===== src/rtl/alu.sv =====
// Registered 8-operation ALU with 1-cycle latency and a valid strobe.
// Optional Zero/Overflow flag outputs are enabled by defining ALU_FLAGS_EN.
module alu #(
   parameter int WIDTH = 4
) (
   input  logic             clk,
   input  logic             rst,
   input  logic             in_valid,
   input  logic [WIDTH-1:0] A,
   input  logic [WIDTH-1:0] B,
   input  logic [2:0]       ALU_Sel,
   output logic [WIDTH-1:0] ALU_Out,
   output logic             CarryOut,
`ifdef ALU_FLAGS_EN
   output logic             Zero,
   output logic             Overflow,
`endif
   output logic             out_valid
);

   localparam int MSB = WIDTH - 1;

   // Two's-complement overflow from operand and result sign bits only.
   function automatic logic signed_ovf(input logic is_sub, input logic sa,
                                       input logic sb, input logic sr);
      logic sb_eff;
      sb_eff = is_sub ? ~sb : sb;
      return (sa == sb_eff) && (sr != sa);
   endfunction

   // Stage p0: combinational operation, bit WIDTH carries carry/borrow/shifted-out bit
   logic [WIDTH:0] res_p0;
   logic           ovf_p0;

   always_comb begin
      res_p0 = {1'b0, A} + {1'b0, B};
      ovf_p0 = 1'b0;
      case (ALU_Sel)
         3'b000: begin
            res_p0 = {1'b0, A} + {1'b0, B};
            ovf_p0 = signed_ovf(1'b0, A[MSB], B[MSB], res_p0[MSB]);
         end
         3'b001: begin
            res_p0 = {1'b0, A} - {1'b0, B};
            ovf_p0 = signed_ovf(1'b1, A[MSB], B[MSB], res_p0[MSB]);
         end
         3'b010: res_p0 = {1'b0, A & B};
         3'b011: res_p0 = {1'b0, A | B};
         3'b100: res_p0 = {1'b0, A ^ B};
         3'b101: res_p0 = {1'b0, ~A};
         3'b110: res_p0 = {A, 1'b0};
         3'b111: res_p0 = {A[0], 1'b0, A[MSB:1]};
         default: begin
            res_p0 = {1'b0, A} + {1'b0, B};
            ovf_p0 = signed_ovf(1'b0, A[MSB], B[MSB], res_p0[MSB]);
         end
      endcase
   end

   // Stage p1: result registers, loaded only on accepted input
   logic [WIDTH-1:0] out_p1;
   logic             carry_p1;
   logic             zero_p1;
   logic             ovf_p1;
   logic             vld_p1;

   always_ff @(posedge clk) begin
      if (rst) begin
         out_p1   <= '0;
         carry_p1 <= 1'b0;
         zero_p1  <= 1'b0;
         ovf_p1   <= 1'b0;
         vld_p1   <= 1'b0;
      end else begin
         vld_p1 <= in_valid;
         if (in_valid) begin
            out_p1   <= res_p0[MSB:0];
            carry_p1 <= res_p0[WIDTH];
            zero_p1  <= (res_p0[MSB:0] == '0);
            ovf_p1   <= ovf_p0;
         end
      end
   end

   assign ALU_Out   = out_p1;
   assign CarryOut  = carry_p1;
   assign out_valid = vld_p1;

`ifdef ALU_FLAGS_EN
   assign Zero     = zero_p1;
   assign Overflow = ovf_p1;
`else
   logic unused_flags;
   assign unused_flags = zero_p1 ^ ovf_p1;
`endif

endmodule


===== config.mk =====
export PLATFORM = ihp-sg13g2
export DESIGN_NAME = alu
export DESIGN_NICKNAME = d
export VERILOG_FILES = /design/src/rtl/alu.sv
export SDC_FILE = /design/constraint.sdc
export NUM_CORES = 1
export LEC_CHECK = 0
export ABC_AREA = 1
export BUFFER_PORTS_ARGS = -buffer_cell sg13g2_buf_2
export CAP_MARGIN = 20
export CORE_AREA = 22 22 85 88
export CTS_CLUSTER_DIAMETER = 60
export CTS_CLUSTER_SIZE = 6
export DETAILED_ROUTE_END_ITERATION = 8
export DIE_AREA = 0 0 107 110
export GPL_TIMING_DRIVEN = 1
export SLEW_MARGIN = 20
export SYNTH_ARGS = -nofsm -noshare
export SYNTH_HDL_FRONTEND = slang
export SYNTH_SLANG_ARGS = --single-unit

===== constraint.sdc =====
create_clock -name clk -period 1.55 [get_ports clk]
set_clock_uncertainty 0.15 [all_clocks]
set_input_delay 0.2325 -clock clk [delete_from_list [all_inputs] [get_ports clk]]
set_output_delay 0.2325 -clock clk [all_outputs]
set_load 0.03 [all_outputs]

==> impl_metrics.json, run 1 <==
{
  "max_freq_mhz": 744,
  "die_y_um": 110,
  "max_stage_delay_ps": 150,
  "crit_chain": "buf_2, nor2_2, nand2_2, o21ai_1, xnor2_1, nand2b_2, nand3_1, nand3_1, nand3_1, a21oi_1",
  "tap_cells": 0,
  "gr-total-overflow": 0,
  "path_buf_inv": 1,
  "postCtsResizedCells": 0,
  "fin_util": 0.349,
  "layout_common_cells": "buf_2 (22), inv_1 (19), nand2_1 (14), o21ai_1 (14)",
  "yosys_warnings": 1,
  "place_congestion": 0.477,
  "muxShareOfSynthArea": 0,
  "synth-compound-area-share": 0.269,
  "dpl.hpwl_mm": 2.25,
  "relSlewSlack": 0.880,
  "diodes": 0,
  "viasPerCell": 5.72,
  "postRouteAntennaNets": 0,
  "grt_pass1_vias": 811,
  "rows": 17,
  "drt-metal2-wl_mm": 1.35,
  "start_kind": "primary input",
  "io_pins": 20,
  "ys_types": 24,
  "netlist.area_leader.share": 0.252,
  "synth_xor_area_frac": 0.0498,
  "setup_viol": 0,
  "yosysSeqAreaShare": 0.252,
  "cp_top_family": "simple AND/OR/NAND/NOR gates",
  "dieArea_um2": 11800,
  "worst_slew_pin_slew_ps": 300,
  "post-route-period-util": 0.867,
  "layout_commonest_cell": "buf_2",
  "period_needed_ps": 1340,
  "synth_area_leader_cell": "dfrbpq_1",
  "remaining_drc_errors": 0,
  "synthSimpleGateAreaFrac": 0.334,
  "tns_ps": 0,
  "synth_comb_area_leader": "simple AND/OR/NAND/NOR gates",
  "wl_per_cell_um": 19.5,
  "drv_fanout": 0,
  "clock-sinks": 6,
  "synth_cells": 106,
  "ys.flop_type": "dfrbpq_1",
  "wl_metal4_um": 52,
  "worstSetupEndpointType": "flop",
  "grt_pass1_wl_mm": 4.57,
  "grt_use_metal4": 0,
  "cts_setup_buffers": 0,
  "metal2_usage": 0.0895,
  "vdd_ir_drop_max_mv": 0.787,
  "numCtsBuffers": 3,
  "coreArea_um2": 4040,
  "start_util": 0.289,
  "cts_tree": "built",
  "power_density_nw_per_um2": 297,
  "drv_slew": 0,
  "num_vias": 766,
  "crit_path_top_delay_cell": "xnor2_1",
  "synth_seq_cells": 6,
  "required_ps": 1420,
  "path_max_fanout": 5,
  "syn_avg_cell_area_um2": 11.0,
  "die_w_um": 107,
  "status": "complete, no violations",
  "routed_wl_mm": 2.62,
  "arrival_ps": 1210,
  "dr.pass1.iters": 4,
  "clock_latency_ps": 140,
  "rsz0062_at_grt": "no",
  "root_buffer": "buf_2",
  "netlist_top_cells_area": "dfrbpq_1 (25%), o21ai_1 (11%), inv_1 (8.9%)",
  "globalRoute.busiestLayer": "Metal2",
  "leakage_nw": 165,
  "synth_area_um2": 1170,
  "hold_buffers": 0,
  "drt_iter0_drc": 77,
  "portBuffers": 19,
  "path_clk_slew_ps": 40,
  "grt_max_degree": 8,
  "antenna_found_initial": 0,
  "syn_to_final_growth_pct": 20.8,
  "grtUsageTotal": 0.0346,
  "gr-usage-metal3": 0.0529,
  "wl_metal3_mm": 1.22,
  "drive_gt1_frac": 0.201,
  "cts.htree.levels": 1,
  "critPathMostFrequentCell": "nand3_1",
  "cts_buffer_depth": 2,
  "drv_cap": 0,
  "finalHoldViolCount": 0,
  "critPathKind": "in -> reg",
  "nets": 150,
  "hold_class": "in -> reg"
}
-- cell usage after synthesis, drive strengths merged, types with 3 or more instances --
cell,n
nand3,10
xnor2,3
nand2,16
a21oi,11
inv,19
nor3,6
nor2,3
dfrbpq,6
a22oi,5
o21ai,14
-- cells by family (layout without fill, tap and decap cells) --
logic type	count (synthesis)	count (layout)
compound gates	32	32
xor+xnor	4	4
buf+inv	19	42
flops	6	6
other cells	1	6
simple gates	44	44
-- state kept, by name (all words and copies together) (netlist names) --
signal	cells
CarryOut	1
out_valid	1
ALU_Out	4
-- report_power, final --
group / internal [mW] / switching, mW
combinational: 0.0464 / 0.0752
sequential: 0.222 / 0.00336
clock: 0.0379 / 0.0331
-- metrics by stage --
step / std cells / instance area (µm²) / setup WS, ps / hold WS, ps / power, mW
finish: 134 / 1410 / 205 / 63.1 / 0.418
CTS: 134 / 1410 / 222 / 60.4 / 0.420
global route: 134 / 1410 / 80.4 / 61.5 / 0.444
global placement: 131 / 1380 / 142 / 164 / 0.345
floorplan: 111 / 1200 / 270 / 138 / 0.304
detailed placement: 131 / 1380 / 81.0 / 168 / 0.348
-- layout make-up --
type | count | area (µm²)
fill | 292 | 2630
multi-input combinational | 80 | 762
sequential | 6 | 294
timing repair buffer | 20 | 180
inverter | 19 | 103
tie | 6 | 43.5
clock buffer | 3 | 27.2
-- per-layer routing --
layer | up-vias | share of wire
Metal1 | 420 | -
Metal2 | 334 | 0.51
Metal3 | 12 | 0.47
Metal4 | 0 | 0.020
Metal5 | - | 0
-- path summary, 6_finish.rpt --
| check | start | end | slack (ps) | cells past startpoint |
|---|---|---|---|---|
| max | ALU_Sel[1] | CarryOut | 210 | 10 |
| min | rst | out_valid | 60 | 2 |
| max reg2reg | ALU_Out[2] | ALU_Out[2] | 950 | 2 |
| min reg2reg | ALU_Out[0] | ALU_Out[0] | 180 | 2 |
(Power assumes the default switching activity.)
==> inputs of run 2 (changes only) <==
Settings changed: CTS_BUF_LIST from default to sg13g2_buf_4 sg13g2_buf_8.
==> run 2 against run 1 <==
- worst setup slack better by 26 ps
- hold slack worse by 18 ps
- via count down 0.52%
- register-to-register slack about the same
- non-clock buffer count unchanged
- sequential cell count unchanged
- power up 8.4%
- routed wire length down 0.92%
- critical endpoint unchanged
- sequential share of layout area down 0.24 points
- count of clock-buffer cells in the layout unchanged
- combinational power about the same
- highest routed layer unchanged
- critical path type unchanged
- sequential power about the same
==> impl_metrics.json, run 2 (synthesis results as in run 1) <==
{
  "layout_common_cells": "inv_1 (19), buf_2 (19), nand2_1 (14), o21ai_1 (14)",
  "drive_gt1_frac": 0.201,
  "routed_wl_mm": 2.60,
  "arrival_ps": 1200,
  "multi_input_area_um2": 762,
  "finalHoldViolCount": 0,
  "cts_buffer_depth": 2,
  "io_pins": 20,
  "antenna_found_initial": 0,
  "portBuffers": 19,
  "coreArea_um2": 4040,
  "r2r_end": "ALU_Out[2]",
  "setup_viol": 0,
  "p_clk_frac": 0.234,
  "power_density_nw_per_um2": 318,
  "wl_metal4_um": 76,
  "path_max_fanout": 5,
  "worstReg2RegStart": "ALU_Out[2]",
  "drv_cap": 0,
  "syn_to_final_growth_pct": 22.2,
  "rows": 17,
  "nFillCells": 291,
  "wl_metal3_mm": 1.21,
  "grt_pass1_vias": 812,
  "hold_class": "in -> reg",
  "worst_slew_pin_slew_ps": 299,
  "place_congestion": 0.477,
  "die_y_um": 110,
  "postCtsResizedCells": 0,
  "hold_buffers": 0,
  "r2r_slack_ps": 960,
  "whs_endpoint": "out_valid",
  "drt-metal2-wl_mm": 1.31,
  "grtUsageTotal": 0.0345,
  "root_buffer": "buf_4",
  "sw_frac_of_total": 0.251,
  "postRouteAntennaNets": 0,
  "numCtsBuffers": 3,
  "clock_latency_ps": 160,
  "sequentialPowerShare": 0.498,
  "dp.cells": 131,
  "num_vias": 762,
  "required_ps": 1430,
  "wl_per_cell_um": 19.4,
  "drt_iter0_drc": 73,
  "drv_fanout": 0,
  "die_w_um": 107,
  "hold_depth": 2,
  "start_kind": "primary input",
  "max_freq_mhz": 759,
  "relSlewSlack": 0.881,
  "tap_cells": 0,
  "remaining_drc_errors": 0,
  "largest_reg_flops": 4,
  "clock-sinks": 6,
  "leakage_nw": 165,
  "power.internal_mw": 0.339,
  "hold_start": "rst",
  "cts_setup_buffers": 0,
  "path_clk_slew_ps": 30,
  "rsz0062_at_grt": "no",
  "drv_slew": 0,
  "dpl.hpwl_mm": 2.25,
  "tns_ps": 0,
  "seq_area_um2": 294,
  "worstSetupEndpointType": "flop",
  "nets": 150,
  "power_switching_mw": 0.114,
  "diodes": 0,
  "grt_max_degree": 8,
  "period_needed_ps": 1320,
  "vdd_ir_drop_max_mv": 0.780,
  "cts.htree.levels": 1,
  "status": "complete, no violations",
  "timing.reg2reg.worst_path_depth": 2,
  "critPathKind": "in -> reg",
  "start_util": 0.289,
  "viasPerCell": 5.69,
  "grt_pass1_wl_mm": 4.56,
  "cts_tree": "built",
  "fin_cells": 134,
  "gr-total-overflow": 0,
  "dr.pass1.iters": 4,
  "dieArea_um2": 11800,
  "post-route-period-util": 0.851,
  "pwr-share-comb": 0.268
}
[run 2: layout make-up]
cell class	count	share of cell area
Inverter	19	0.0725
Tie cell	6	0.0305
Sequential cell	6	0.206
Clock buffer	3	0.0305
Multi-Input combinational cell	80	0.534
Timing Repair Buffer	20	0.126
[run 2: worst max-delay path: stages]
cell	delay, ps
buf_2	80
nor2_2	80
nand2_2	90
o21ai_1	80
xnor2_1	150
nand2b_2	140
nand3_1	130
nand3_1	70
nand3_1	90
a21oi_1	70
[run 2: per-layer routing]
metal,up-vias,GRT usage,part of all wire
Metal4,0,0,0.029
Metal5,-,0,0
Metal1,420,-,-
Metal2,324,0.0891,0.51
Metal3,18,0.0529,0.46
[run 2: worst max path at each step]
stage | to | depth (start not counted) | startpoint | slack (ps)
2_1_floorplan | CarryOut | 9 | ALU_Sel[1] | 270
3_3_place_gp | CarryOut | 10 | ALU_Sel[1] | 140
3_5_place_dp | CarryOut | 10 | ALU_Sel[1] | 80
4_1_cts | CarryOut | 10 | ALU_Sel[1] | 240
5_1_grt | CarryOut | 12 | ALU_Sel[1] | 90
6_report | CarryOut | 10 | ALU_Sel[1] | 230
[run 2: stage by stage]
step	utilization	area (µm²)	hold slack, ps	setup slack, ps	total power [mW]
2_1_floorplan	-	1200	138	270	0.304
3_3_place_gp	0.342	1380	164	142	0.345
3_5_place_dp	0.342	1380	168	81.0	0.348
4_1_cts	0.353	1430	45.2	236	0.455
5_1_grt	0.353	1430	47.5	89.5	0.480
6_report	0.353	1430	45.2	232	0.453
[run 2: power groups by stage]
stage	clock network, mW	logic, mW	registers, mW
2_1_floorplan	0	0.0663	0.238
3_3_place_gp	0	0.118	0.227
3_5_place_dp	0	0.121	0.228
4_1_cts	0.108	0.121	0.226
5_1_grt	0.116	0.137	0.227
6_report	0.106	0.121	0.226
